==> src/rtl/comparator_multicycle_if.sv <==
// Request/response bundle for the multi-cycle comparator.
// The master drives the request (start, mode, operands); the slave returns
// busy plus a registered result that is qualified by the one-cycle done pulse.
interface comparator_multicycle_if #(
   parameter int N = 32
);
   logic         start;
   logic [2:0]   mode;
   logic [N-1:0] a;
   logic [N-1:0] b;
   logic         busy;
   logic         done;
   logic         out;
   logic         err;

   modport master (
      output start, mode, a, b,
      input  busy, done, out, err
   );

   modport slave (
      input  start, mode, a, b,
      output busy, done, out, err
   );
endinterface

==> src/rtl/comparator_multicycle.sv <==
// Multi-cycle branch comparator: walks the operands W bits at a time from the
// most-significant chunk down, stops at the first differing chunk and reports
// one of the six branch conditions selected by a funct3-style mode.
module comparator_multicycle #(
   parameter int N = 32,
   parameter int W = 8
) (
   input logic               clk,
   input logic               rst,
   comparator_multicycle_if.slave bus
);

   localparam int NC    = N / W;
   localparam int IW    = (NC > 1) ? $clog2(NC) : 1;
   localparam int DEPTH = 1 << IW;

   typedef enum logic {
      IDLE,
      COMPARE
   } state_t;

   state_t          state_reg, state_next;
   logic [IW-1:0]   idx_reg, idx_next;
   logic [N-1:0]    a_reg, a_next;
   logic [N-1:0]    b_reg, b_next;
   logic [2:0]      mode_reg, mode_next;
   logic            done_reg, done_next;
   logic            out_reg, out_next;
   logic            err_reg, err_next;

   // Chunk tables are padded to a power of two so any idx value selects
   // a defined entry; unused entries read as zero.
   logic [W-1:0]    ca_arr [DEPTH];
   logic [W-1:0]    cb_arr [DEPTH];

   genvar gi;
   generate
      for (gi = 0; gi < DEPTH; gi++) begin : g_chunk
         if (gi < NC) begin : g_used
            assign ca_arr[gi] = a_reg[gi*W +: W];
            assign cb_arr[gi] = b_reg[gi*W +: W];
         end else begin : g_pad
            assign ca_arr[gi] = '0;
            assign cb_arr[gi] = '0;
         end
      end
   endgenerate

   logic [W-1:0] ca, cb;
   logic         flip;
   logic         finish;
   logic         eq;
   logic         lt;

   // Current chunk pair; the top chunk of a signed compare has its sign bit
   // inverted so two's-complement order becomes plain unsigned order.
   always_comb begin
      flip       = (idx_reg == IW'(NC - 1)) && !mode_reg[1];
      ca         = ca_arr[idx_reg];
      cb         = cb_arr[idx_reg];
      ca[W-1]    = ca[W-1] ^ flip;
      cb[W-1]    = cb[W-1] ^ flip;
   end

   // Next-state and result logic for the IDLE/COMPARE controller.
   always_comb begin
      state_next = state_reg;
      idx_next   = idx_reg;
      a_next     = a_reg;
      b_next     = b_reg;
      mode_next  = mode_reg;
      done_next  = 1'b0;
      out_next   = out_reg;
      err_next   = err_reg;
      finish     = 1'b0;
      eq         = 1'b0;
      lt         = 1'b0;

      case (state_reg)
         IDLE: begin
            if (bus.start) begin
               a_next     = bus.a;
               b_next     = bus.b;
               mode_next  = bus.mode;
               idx_next   = IW'(NC - 1);
               state_next = COMPARE;
            end
         end
         COMPARE: begin
            if (ca != cb) begin
               finish = 1'b1;
               lt     = (ca < cb);
            end else if (idx_reg == '0) begin
               finish = 1'b1;
               eq     = 1'b1;
            end else begin
               idx_next = idx_reg - IW'(1);
            end

            if (finish) begin
               state_next = IDLE;
               done_next  = 1'b1;
               if (mode_reg[2:1] == 2'b01) begin
                  out_next = 1'b0;
                  err_next = 1'b1;
               end else begin
                  out_next = (mode_reg[2] ? lt : eq) ^ mode_reg[0];
                  err_next = 1'b0;
               end
            end
         end
         default: state_next = IDLE;
      endcase
   end

   // State register with synchronous active-low reset.
   always_ff @(posedge clk) begin
      if (!rst) begin
         state_reg <= IDLE;
         idx_reg   <= '0;
         a_reg     <= '0;
         b_reg     <= '0;
         mode_reg  <= '0;
         done_reg  <= 1'b0;
         out_reg   <= 1'b0;
         err_reg   <= 1'b0;
      end else begin
         state_reg <= state_next;
         idx_reg   <= idx_next;
         a_reg     <= a_next;
         b_reg     <= b_next;
         mode_reg  <= mode_next;
         done_reg  <= done_next;
         out_reg   <= out_next;
         err_reg   <= err_next;
      end
   end

   assign bus.busy = (state_reg == COMPARE);
   assign bus.done = done_reg;
   assign bus.out  = out_reg;
   assign bus.err  = err_reg;

endmodule

==> src/flat_wrapper.sv <==
// flat-port wrapper written by rule: the top's interface ports become plain ports
module comparator_multicycle_flat 
#(
   parameter int N = 32,
   parameter int W = 8
)
  (clk, rst, bus_start, bus_mode, bus_a, bus_b, bus_busy, bus_done, bus_out, bus_err);
  comparator_multicycle_if #(.N(N)) bus_i ();
  input logic clk;
  input logic rst;
  input wire logic [$bits(bus_i.start)-1:0] bus_start;
  input wire logic [$bits(bus_i.mode)-1:0] bus_mode;
  input wire logic [$bits(bus_i.a)-1:0] bus_a;
  input wire logic [$bits(bus_i.b)-1:0] bus_b;
  output wire logic [$bits(bus_i.busy)-1:0] bus_busy;
  output wire logic [$bits(bus_i.done)-1:0] bus_done;
  output wire logic [$bits(bus_i.out)-1:0] bus_out;
  output wire logic [$bits(bus_i.err)-1:0] bus_err;
  assign bus_i.start = bus_start;
  assign bus_i.mode = bus_mode;
  assign bus_i.a = bus_a;
  assign bus_i.b = bus_b;
  assign bus_busy = bus_i.busy;
  assign bus_done = bus_i.done;
  assign bus_out = bus_i.out;
  assign bus_err = bus_i.err;
  comparator_multicycle #(.N(N), .W(W)) u_core (.clk(clk), .rst(rst), .bus(bus_i));
endmodule
==> config.mk <==
export PLATFORM = ihp-sg13g2
export DESIGN_NAME = comparator_multicycle_flat
export DESIGN_NICKNAME = d
export VERILOG_FILES = /design/src/rtl/comparator_multicycle_if.sv /design/src/rtl/comparator_multicycle.sv /design/src/flat_wrapper.sv
export SDC_FILE = /design/constraint.sdc
export NUM_CORES = 1
export LEC_CHECK = 0
export BUFFER_PORTS_ARGS = -buffer_cell sg13g2_buf_2
export CAP_MARGIN = 10
export CORE_MARGIN = 22
export CORE_UTILIZATION = 35
export DETAILED_ROUTE_END_ITERATION = 7
export PLACE_DENSITY_LB_ADDON = 0.15
export SLEW_MARGIN = 20
export SYNTH_ARGS = -nofsm -noshare
export SYNTH_HDL_FRONTEND = slang
export SYNTH_SLANG_ARGS = --single-unit
==> constraint.sdc <==
create_clock -name clk -period 2 [get_ports clk]
set_clock_uncertainty 0.2 [all_clocks]
set_input_delay 0.3 -clock clk [delete_from_list [all_inputs] [get_ports clk]]
set_output_delay 0.3 -clock clk [all_outputs]
set_load 0.01 [all_outputs]
# [Word level (Yosys, flattened, before mapping)]
# Cells that the tools add are included.
# Widths: inputs -> output; s select.
[totals] regBits=73 inputBits=70 output_inout_bits=4 word_cells=53
[op_classes] add_sub_neg=1 magnitude_cmp=2 eq_ne=6 n_mux=24 bitwise_logic=5 n_reduce_logical=7
[op_table] operator="$bmux 8 s2" n=2
[op_table] operator="$mux 8" n=4
[op_table] operator="$mux 1" n=13
[op_table] operator="$lt 8x8->1" n=1
[op_table] operator="$ne 8x8->1" n=1
[op_table] operator="$mux 2" n=3
[op_table] operator="$ne 2x2->1 const B" n=3
[op_table] operator="$reduce_and 2->1" n=3
[op_table] operator="$pmux 2 s2" n=1
[op_table] operator="$ge 3x3->1 const B" n=1
[op_table] operator="$not 2->3" n=1
[op_table] operator="$reduce_and 3->1" n=1
[op_table] operator="$xor 1x1->1" n=3
[op_table] operator="$eq 2x1->1 const B" n=1
[op_table] operator="$eq 2x2->1 const B" n=1
[op_table] operator="$logic_not 2->1" n=1
[op_table] operator="$pmux 1 s2" n=1
[op_table] operator="$sub 2x1->2 const B" n=1
[op_table] operator="$logic_and 1x1->1" n=1
[op_table] operator="$logic_not 1->1" n=1
[op_table] operator="$not 1->1" n=1

# [Logic depth before layout (Yosys ltp)]
# Gate-level depths: netlist (run 1).
[depth] depth_word=11 ltp_mapped=11 ltp_nobuf=8

# [Worst setup path after synthesis (run 1)]
# Ideal clock, no wire load.
[synth_timing] kind="register -> register" from="register u_core.idx_reg[0]" to="register u_core.err_reg, in the netlist u_core.bus.err" setup_time_ns=0.116 arrival_time_ns=1.398 required_ns=1.684 setup_slack_ns=0.286 stages_incl_launch_ff=11 path_buffers=2 synth_period_minus_slack_ns=1.714 cell_sequence="dfrbpq_1 -> buf_8 -> buf_16 -> mux4_1 -> nor2b_1 -> or4_1 -> nand3b_1 -> nor4_2 -> a21oi_1 -> mux2_1 -> and2_1"
[synth_via] elab_chain_cells=9 elab_cells_between_ends=17 cone_classes="eq/ne (2); mux (9); bitwise (3); reduce/logical (3)"
[synth_rtl] item="from (decl)" line="comparator_multicycle.sv:23" text="logic [IW-1:0] idx_reg, idx_next;"
[synth_rtl] item="from (signal assigned)" line="comparator_multicycle.sv:129" text="idx_reg <= idx_next;"
[synth_rtl] item="$not 2->3 (not written as such)" line="comparator_multicycle.sv:59, comparator_multicycle.sv:60"
[synth_rtl] item="$bmux 8 s2, on equally long branches" line="comparator_multicycle.sv:59, comparator_multicycle.sv:60"
[synth_rtl] item="$mux 8, on equally long branches (2 in series)" line="comparator_multicycle.sv:59, comparator_multicycle.sv:60"
[synth_rtl] item="$xor 1x1->1, on equally long branches" line="comparator_multicycle.sv:61, comparator_multicycle.sv:62"
[synth_rtl] item="$ne 8x8->1" line="comparator_multicycle.sv:90" text="if (ca != cb) begin"
[synth_rtl] item="$mux 1 (*)" line="comparator_multicycle.sv:90"
[synth_rtl] item="$mux 1 (*)" line="comparator_multicycle.sv:79" text="case (state_reg)"
[synth_rtl] item="$reduce_and 2->1 (no line) (*)"
[synth_rtl] item="to (signal assigned)" line="comparator_multicycle.sv:135" text="err_reg <= err_next;"
[synth_rtl] item="to (decl)" line="comparator_multicycle.sv:29" text="logic err_reg, err_next;"
# Mark *: on every way between the ends. The rest lies on a longest branch, timed or not. The select of a mux whose other input is x is not followed.
# A chain may end at the register's enable or synchronous reset.

# [Worst setup path after layout (run 1)]
[layout_timing] from="register u_core.idx_reg[1]" to="register u_core.idx_reg[0]"
[layout_via] elab_chain_cells=8 elab_cells_between_ends=16 cone_classes="eq/ne (4); mux (6); bitwise (3); reduce/logical (3)"
[layout_rtl] item="$not 2->3 (not written as such)" line="comparator_multicycle.sv:59, comparator_multicycle.sv:60"
[layout_rtl] item="$bmux 8 s2, on equally long branches" line="comparator_multicycle.sv:59, comparator_multicycle.sv:60"
[layout_rtl] item="$mux 8, on equally long branches (2 in series)" line="comparator_multicycle.sv:59, comparator_multicycle.sv:60"
[layout_rtl] item="$xor 1x1->1, on equally long branches" line="comparator_multicycle.sv:61, comparator_multicycle.sv:62"
[layout_rtl] item="$ne 8x8->1" line="comparator_multicycle.sv:90"
[layout_rtl] item="$ne 2x2->1 (no line)"
[layout_rtl] item="$reduce_and 3->1 (no line) (*)"
# Marked as above.

==> results.md, run 1 <==
* CTS Buf Count at 17
* First DRT Iteration DRCs at 142
* Endpoints failing hold at 0
* WHS Path Cells at 2
* Clk sinks at 73
* Worst Setup EP: u_core.idx_reg[0]$_SDFFE_PN0P_
* Drt wl/cell at 23.0 µm
* Global route overflow at 0
* Worst Hold Class: register to register
* Largest net degree at the start of global routing at 17
* Port bufs at 73
* Fin Hold WS at 0.0988 ns
* Util after Layout at 0.506
* Crit path cell chain: buf_2 > mux4_1 > nor2b_1 > nor3_1 > nand3b_1 > nor4_2 > nand3_1 > mux2_1 > nor2_1
* Latest clock arrival within the worst-skew pair at 0.34 ns
* Max Slew Vio Count at 0
* Clk pin slew, worst setup/hold paths at 0.03 ns
* Final antenna-violating net count at 0
* Synth Instances at 387
* Tap cells at 0
* Min-Delay Startpoint: u_core.b_reg[9]$_SDFFE_PN0P_
* Buf/Inv on CP at 1
* Synth cell types at 31
* TNS Setup at 0 ns
* Post-DP HPWL at 11400 µm
* Max clock buf depth at 2
* Setup crit end kind: register
* Crit. path cell count at 9
* Max-fanout violation count at 1
* Launch point of the worst reg-to-reg path: u_core.idx_reg[1]$_SDFFE_PN0P_
* Share of cells above drive strength 1 at 0.155
* Metal3 WL at 6040 µm
* Failing checks: fanout limit
* Slew margin rel. at 0.912
* R2r endpoint: u_core.idx_reg[0]$_SDFFE_PN0P_
* Final setup margin at 0.108 ns
* Core Box Area at 18800 µm²
* CP Launch Type: register
* Outcome: finished with violations
* GPL Wtd Cong at 0.512
* Fin crit period at 1.89 ns
* Slew @ Worst Pin at 0.220 ns
* Critical Path Start: u_core.idx_reg[1]$_SDFFE_PN0P_
* Setup-failing EPs final at 0
* Post-place setup slack at 0.0854 ns
* Fillers at 1074
* Antenna Cells at 0
* Max cap viols at 0
* Wl on Metal2 at 8420 µm
* Unrepaired setup endpoints after global routing: false
* Arrival @ worst endpoint at 1.91 ns
* Slowest CP cell: mux4_1
* VDD IR max at 6.02 mV
* Yosys reg bits at 73
* Syn_area_per_cell at 17.4 µm²
* Die ar. at 33300 µm²
* Seq/Total Area, Yosys at 0.532
* Initial Util at 0.357
* R2R Setup Slk at 0.11 ns
* Reg2reg path depth at 9
* Ports at 74
* Root Buffer: buf_4
* Final period util at 0.946
* Metal4 wire len at 246 µm
* Routed vias/inst at 5.07
* Critical Path Fanout Max at 6
* Pre-Repair DR Iteration Count at 4
* Die height at 183 µm
* Lkg Pwr at 644 nW
* Fmax at 0.529 GHz
* Routed via count at 3244
* Num rows at 36
* Worst path max stage delay at 0.28 ns
* Critical path class: register to register
* Initial antenna violation count at 0
* Synth warn at 1
* Vias in the first global route at 3551
* Die W at 183 µm
* Final WL at 14700 µm
* Number of H-tree levels at 4
* DRC at 0
* Synth Cell Area at 6720 µm²
* Cell family with most CP delay: simple AND/OR/NAND/NOR gates
* Worst path required time at 2.02 ns
* Layout area overhead at 41.6%
* Power Density at 377 nW/µm²
* First-pass GRT wire length at 23300 µm
* Tot GR Track Use at 0.0631
* CTS tree: built
* Final Net Count at 705
==> power breakdown <==
group	switching, mW	internal [mW]	total, mW
clock	0.406	0.614	1.02
combinational	0.190	0.258	0.447
sequential	0.0375	2.08	2.11
total	0.633	2.95	3.58
==> synthesized netlist by cell type <==
library cell | instances | area share
or2_1 | 1 | 0.0013
nand3b_1 | 4 | 0.0076
nor2b_2 | 1 | 0.0019
nor3_1 | 2 | 0.0027
dfrbpq_1 | 73 | 0.53
mux2_1 | 3 | 0.0081
a21oi_1 | 72 | 0.097
or4_1 | 1 | 0.0022
buf_8 | 3 | 0.011
inv_1 | 5 | 0.0040
a22oi_1 | 2 | 0.0032
nor2_1 | 6 | 0.0065
nand3_1 | 4 | 0.0054
xor2_1 | 1 | 0.0022
inv_4 | 1 | 0.0016
and2_1 | 3 | 0.0040
nand2_1 | 137 | 0.15
buf_1 | 21 | 0.023
tiehi | 1 | 0.0011
nand4_1 | 1 | 0.0016
nor4_2 | 1 | 0.0032
buf_4 | 1 | 0.0022
nand2b_1 | 6 | 0.0081
o21ai_1 | 3 | 0.0040
xnor2_1 | 1 | 0.0022
buf_16 | 1 | 0.0067
mux4_1 | 15 | 0.085
buf_2 | 1 | 0.0013
dlygate4sd2_1 | 1 | 0.0022
nor2b_1 | 14 | 0.019
a221oi_1 | 1 | 0.0022
==> per-stage QoR <==
step | instances | total power, mW | instance area (µm²)
5_1_grt | 640 | 3.72 | 9510
2_1_floorplan | 459 | 2.38 | 7240
4_1_cts | 640 | 3.61 | 9510
6_report | 640 | 3.58 | 9510
3_3_place_gp | 545 | 2.49 | 7920
3_5_place_dp | 545 | 2.50 | 7920
==> cell type report <==
type / count / area (µm²) / area share
Clock buffer: 17 / 392 / 0.0412
Tie cell: 73 / 530 / 0.0557
Inverter: 6 / 38.1 / 0.00400
Sequential cell: 73 / 3580 / 0.376
Clock inverter: 7 / 38.1 / 0.00400
Timing Repair Buffer: 185 / 2140 / 0.225
Multi-Input combinational cell: 279 / 2800 / 0.294
==> how the worst min path moves through the flow <==
stage / to / slack [ns]
floorplan: u_core.a_reg[14]$_SDFFE_PN0P_ / 0.08
global placement: u_core.a_reg[7]$_SDFFE_PN0P_ / 0.09
detailed placement: u_core.b_reg[13]$_SDFFE_PN0P_ / 0.09
CTS: u_core.idx_reg[1]$_SDFFE_PN0P_ / 0.09
global route: u_core.idx_reg[1]$_SDFFE_PN0P_ / 0.08
finish: u_core.b_reg[9]$_SDFFE_PN0P_ / 0.1
==> cells in the final DEF, fill, tap and decap left out, types with 6 or more instances in the layout <==
cell           synthesis  routed
inv_1                  5      12
tiehi                  1      73
mux4_1                15      15
dlygate4sd3_1          0      71
buf_2                  1      77
dfrbpq_1              73      73
nor2b_1               14      14
nand2_1              137     137
buf_1                 21      36
buf_8                  3      17
nand2b_1               6       6
nor2_1                 6       6
a21oi_1               72      71
==> timing repair <==
item                                    in CTS  in global routing
hold buffers                                71                  0
gates resized for setup                      0                  2
endpoints found under the setup margin       0                  4
setup buffers                                0                  0
endpoints found under the hold margin       72                  0
==> metal layers <==
| metal | vias up | part of all wire | track usage |
|---|---|---|---|
| Metal1 | 1806 | - | - |
| Metal2 | 1411 | 0.57 | 0.165 |
| Metal3 | 27 | 0.41 | 0.0957 |
| Metal4 | 0 | 0.017 | 0 |
| Metal5 | - | 0 | 0 |
==> cell families after synthesis <==
logic type | synth area share
mux | 0.0931
buf+inv | 0.0513
simple gates | 0.211
xor+xnor | 0.00432
flops | 0.532
other cells | 0.00108
compound gates | 0.107
==> worst register-to-register path: stages (launching register included) <==
cell and delay, ns:
dfrbpq_1 0.20, buf_2 0.17, mux4_1 0.28, nor2b_1 0.10, nor3_1 0.13, nand3b_1 0.12
nor4_2 0.16, nand3_1 0.19, mux2_1 0.16, nor2_1 0.05
No activity file was read; power rests on OpenSTA's default activity.
==> run 2: changes to the inputs <==
- HOLD_SLACK_MARGIN: unset -> 0.15
- PLACE_DENSITY_LB_ADDON: 0.15 -> unset
==> run 2 against run 1 <==
Compared with the run above: the run still ends with fanout limit unresolved; final area increased by 11%; global-route usage rose by 0.48 points; clock-buffer cell count unchanged; sequential cell count stayed put; final cell count increased by 9.7%; via count is 13% higher; wire length up 11%; critical path depth unchanged; first-iteration DRC count is 1.4% higher; critical endpoint is now u_core.idx_reg[1]$_SDFFE_PN0P_.
==> results.md, run 2 (synthesis results as in run 1) <==
* Max cap viols at 0
* Initial Util at 0.357
* Final period util at 0.949
* Lkg Pwr at 602 nW
* Pre-Repair DR Iteration Count at 4
* R2R Setup Slk at 0.10 ns
* WHS Path Cells at 2
* Max Slew Vio Count at 0
* Max-fanout violation count at 1
* Commonest cells after routing, fill and taps aside: nand2_1, dlygate4sd3_1, buf_2
* Die W at 183 µm
* Drt wl/cell at 23.3 µm
* GPL Wtd Cong at 0.504
* Final setup margin at 0.101 ns
* Num rows at 36
* Launch point of the worst reg-to-reg path: u_core.idx_reg[0]$_SDFFE_PN0P_
* Worst Hold Class: register to register
* Routed vias/inst at 5.24
* Reg2reg path depth at 9
* Final WL at 16300 µm
* Clk sinks at 73
* Antenna Cells at 0
* Vias in the first global route at 3870
* Largest net degree at the start of global routing at 17
* Util after Layout at 0.560
* CP Launch Type: register
* Max clock buf depth at 2
* Root Buffer: buf_4
* Global route overflow at 0
* VDD IR max at 6.46 mV
* Total power at 3.68 mW
* Outcome: finished with violations
* Tot GR Track Use at 0.0679
* Initial antenna violation count at 0
* Crit. path cell count at 9
* Layout area overhead at 56.7%
* Arrival @ worst endpoint at 1.92 ns
* Worst path max stage delay at 0.24 ns
* Slew margin rel. at 0.900
* Commonest non-fill, non-tap cell in the layout: nand2_1
* End of the worst hold path: u_core.bus.out$_SDFFE_PN0P_
* Slew @ Worst Pin at 0.251 ns
* Final Net Count at 767
* Buf/Inv on CP at 1
* Routed via count at 3677
* Worst path required time at 2.02 ns
* Post-place setup slack at 0.0693 ns
* First DRT Iteration DRCs at 144
* Min-Delay Startpoint: u_core.bus.out$_SDFFE_PN0P_
* Port bufs at 73
* Die ar. at 33300 µm²
* CTS tree: built
* Power Density at 349 nW/µm²
* R2r endpoint: u_core.idx_reg[1]$_SDFFE_PN0P_
* TNS Setup at 0 ns
* Number of H-tree levels at 4
* Core Box Area at 18800 µm²
* DRC at 0
* Critical Path Fanout Max at 5
* Setup crit end kind: register
* Setup-failing EPs final at 0
* Crit path cell chain: buf_8 > mux4_1 > nor2b_2 > or4_1 > nand3b_1 > nor4_2 > nand3_1 > o21ai_1 > a21oi_1
* Share of cells above drive strength 1 at 0.145
* Critical path class: register to register
* Die height at 183 µm
* Failing checks: fanout limit
* CTS Buf Count at 17
* First-pass GRT wire length at 25500 µm
* Fin crit period at 1.90 ns
* Final antenna-violating net count at 0
* Post-DP HPWL at 11300 µm
* Cell family with most CP delay: simple AND/OR/NAND/NOR gates
* Latest clock arrival within the worst-skew pair at 0.34 ns
* Tap cells at 0
* Endpoints failing hold at 0
* Slowest CP cell: mux4_1
* Clk pin slew, worst setup/hold paths at 0.04 ns
* Fmax at 0.527 GHz
* Ports at 74
-- run 2: changes by cell type in the layout (fill, tap and decap cells not counted), sizes merged --
cell         change
buf              +4
dlygate4sd3     +58
-- run 2: metal layers --
metal / track usage / vias to the layer above / wire, µm
Metal5: 0 / - / 0
Metal4: 0.00379 / 0 / 742
Metal2: 0.191 / 1642 / 9600
Metal1: - / 1933 / -
Metal3: 0.0898 / 102 / 5980
-- run 2: area by class of cell --
type / count / area (µm²)
timing repair buffer: 247 / 3160
clock buffer: 17 / 392
multi-input combinational: 279 / 2800
fill: 998 / 8280
clock inverter: 7 / 38.1
inverter: 6 / 38.1
tie: 73 / 530
sequential: 73 / 3580
-- run 2: report_power, final --
| part | switching, mW | total (mW) | internal, mW |
|---|---|---|---|
| Clock | 0.402 | 1.02 | 0.614 |
| Sequential | 0.0363 | 2.11 | 2.08 |
| Combinational | 0.213 | 0.548 | 0.335 |
-- run 2: worst max-delay path by stage --
stage | start | to | slack [ns]
5_1_grt | u_core.idx_reg[0]$_SDFFE_PN0P_ | u_core.idx_reg[1]$_SDFFE_PN0P_ | -0.03
2_1_floorplan | u_core.idx_reg[0]$_SDFFE_PN0P_ | u_core.bus.err$_SDFFE_PN0P_ | 0.29
4_1_cts | u_core.idx_reg[1]$_SDFFE_PN0P_ | u_core.idx_reg[1]$_SDFFE_PN0P_ | 0.05
6_report | u_core.idx_reg[0]$_SDFFE_PN0P_ | u_core.idx_reg[1]$_SDFFE_PN0P_ | 0.10
3_5_place_dp | u_core.idx_reg[1]$_SDFFE_PN0P_ | u_core.idx_reg[1]$_SDFFE_PN0P_ | 0.07
3_3_place_gp | u_core.idx_reg[1]$_SDFFE_PN0P_ | u_core.bus.err$_SDFFE_PN0P_ | 0.13
-- run 2: repair_timing --
action                                  CTS  global route
endpoints found under the hold margin    71            10
hold buffers                            115            14
endpoints found under the setup margin    0             4
setup buffers                             0             3
gates resized for setup                   0             8
-- run 2: per-stage QoR --
stage / hold slack, ns / cells / area [µm²]
6_report: 0.121 / 702 / 10500
4_1_cts: -0.0571 / 685 / 10200
3_3_place_gp: 0.0910 / 546 / 7940
5_1_grt: 0.150 / 702 / 10500
2_1_floorplan: 0.0772 / 459 / 7240
3_5_place_dp: 0.0958 / 546 / 7940
-- run 2: tightest hold or removal path, cell delays in order (launching register included) --
cell and delay (ns):
dfrbpq_1 0.19, nand3b_1 0.05, o21ai_1 0.04
==> run 3: changes to the inputs <==
- BUFFER_PORTS_ARGS: -buffer_cell sg13g2_buf_2 -> -buffer_cell sg13g2_buf_4
==> run 3 against run 2 <==
Compared with the run above: the run still ends with fanout limit unresolved; worst hold slack improved by 0.015 ns; power rose by 0.78%; non-clock buffer count rose by 8; critical path depth did not move; utilization rose by 2.6 points; sequential power barely moved; critical path type unchanged; critical endpoint unchanged; highest routed layer is now Metal5.
==> results.md, run 3 (synthesis results as in run 1) <==
* Tap cells at 0
* Clk sinks at 73
* Critical Path Fanout Max at 6
* Vias in the first global route at 3717
* Routed via count at 3613
* Unrepaired setup endpoints after global routing: true
* Tot GR Track Use at 0.0647
* CTS Buf Count at 17
* Antenna Cells at 0
* Min-Delay Startpoint: u_core.a_reg[5]$_SDFFE_PN0P_
* CTS tree: built
* Launch point of the worst reg-to-reg path: u_core.idx_reg[0]$_SDFFE_PN0P_
* Share of cells above drive strength 1 at 0.148
* Final WL at 15600 µm
* Worst path max stage delay at 0.25 ns
* Latest clock arrival within the worst-skew pair at 0.34 ns
* Core Box Area at 18800 µm²
* Drt wl/cell at 22.0 µm
* Critical path class: register to register
* Slew margin rel. at 0.887
* Slowest CP cell: mux4_1
* Finished Layout Cells at 710
* Cell family with most CP delay: simple AND/OR/NAND/NOR gates
* Buf/Inv on CP at 1
* Ports at 74
* Critical Path Start: u_core.idx_reg[0]$_SDFFE_PN0P_
* Setup-failing EPs final at 0
* Num rows at 36
* Arrival @ worst endpoint at 1.94 ns
* Worst path required time at 2.01 ns
* Worst Hold Class: register to register
* Max cap viols at 0
* Fmax at 0.517 GHz
* Clk pin slew, worst setup/hold paths at 0.03 ns
* TNS Setup at 0 ns
* CP Launch Type: register
* Post-route cell area at 11000 µm²
* Initial antenna violation count at 0
* Initial Util at 0.357
* Final antenna-violating net count at 0
* Number of H-tree levels at 4
* Crit path cell chain: buf_8 > mux4_1 > nor2b_2 > or4_1 > nand3b_1 > nor4_2 > nand3_1 > o21ai_1 > a21oi_1
* Post-DP Area at 8340 µm²
* Largest net degree at the start of global routing at 17
* Max-fanout violation count at 1
* Die W at 183 µm
* Final period util at 0.967
* Max Slew Vio Count at 0
* Root Buffer: buf_4
* Fin Hold WS at 0.137 ns
* Outcome: finished with violations
* Die height at 183 µm
* DRC at 0
* Setup crit end kind: register
* Max clock buf depth at 2
* Power Density at 336 nW/µm²
* Final Net Count at 775
* Placed Cells at 548
* Global route overflow at 0
* Routed vias/inst at 5.09
* Die ar. at 33300 µm²
* Layout area overhead at 64.1%
* Total power at 3.71 mW
* Post-DP HPWL at 11000 µm
* Fillers at 965
* VDD IR max at 3.23 mV
* Slew @ Worst Pin at 0.283 ns
* Port bufs at 73
* Pre-Repair DR Iteration Count at 4
* Commonest non-fill, non-tap cell in the layout: nand2_1
* GPL Wtd Cong at 0.506
* First DRT Iteration DRCs at 182
* Commonest cells after routing, fill and taps aside: nand2_1, dlygate4sd3_1, buf_4
* Lkg Pwr at 585 nW
* Endpoints failing hold at 0
* Fin crit period at 1.93 ns
* Failing checks: fanout limit
* First-pass GRT wire length at 24300 µm
==> run 3: changes by cell type in the layout (fill, tap and decap cells not counted), sizes merged <==
cell         previous run  this run
buf                   135       138
dlygate4sd3           129       134
==> run 3: final cells by class <==
cell class	instances	area (µm²)	share of cell area
clock buffer	17	392	0.0355
clock inverter	7	38.1	0.00346
inverter	6	38.1	0.00346
multi-input combinational	279	2800	0.254
sequential	73	3580	0.324
tie	73	530	0.0480
timing repair buffer	255	3650	0.331
==> run 3: final timing paths <==
| kind | end | slack, ns | depth (start not counted) |
|---|---|---|---|
| worst min-delay path | u_core.a_reg[5]$_SDFFE_PN0P_ | 0.14 | 2 |
| worst min register to register | u_core.a_reg[5]$_SDFFE_PN0P_ | 0.14 | 2 |
| worst max register to register | u_core.idx_reg[1]$_SDFFE_PN0P_ | 0.07 | 9 |
| worst max-delay path | u_core.idx_reg[1]$_SDFFE_PN0P_ | 0.07 | 9 |
==> run 3: what timing repair did <==
| action | in CTS | in global routing |
|---|---|---|
| hold buffers | 115 | 19 |
| endpoints found under the setup margin | 0 | 4 |
| gates resized for setup | 0 | 9 |
| setup buffers | 0 | 4 |
| endpoints found under the hold margin | 73 | 11 |
==> run 3: metal layers <==
layer,wire [µm],share of wire,vias up,track usage
Metal3,5730,0.37,68,0.0900
Metal4,523,0.033,6,0.00122
Metal1,-,-,1941,-
Metal2,9360,0.60,1598,0.178
Metal5,27,0.0017,-,0
==> run 3: report_power, final <==
part / switching [mW] / internal [mW]
Clock: 0.399 / 0.613
Combinational: 0.209 / 0.371
Sequential: 0.0351 / 2.08
Total: 0.643 / 3.06
==> run 3: tightest hold or removal path: stages, from the launching register on <==
cell	delay [ns]
dfrbpq_1	0.19
nand2_1	0.04
a21oi_1	0.06
==> run 3: per-stage QoR <==
step                setup slack (ns)  utilization
global route                 -0.0299        0.586
detailed placement            0.0705        0.444
CTS                           0.0436        0.566
floorplan                      0.286            -
global placement               0.135        0.444
finish                        0.0668        0.586
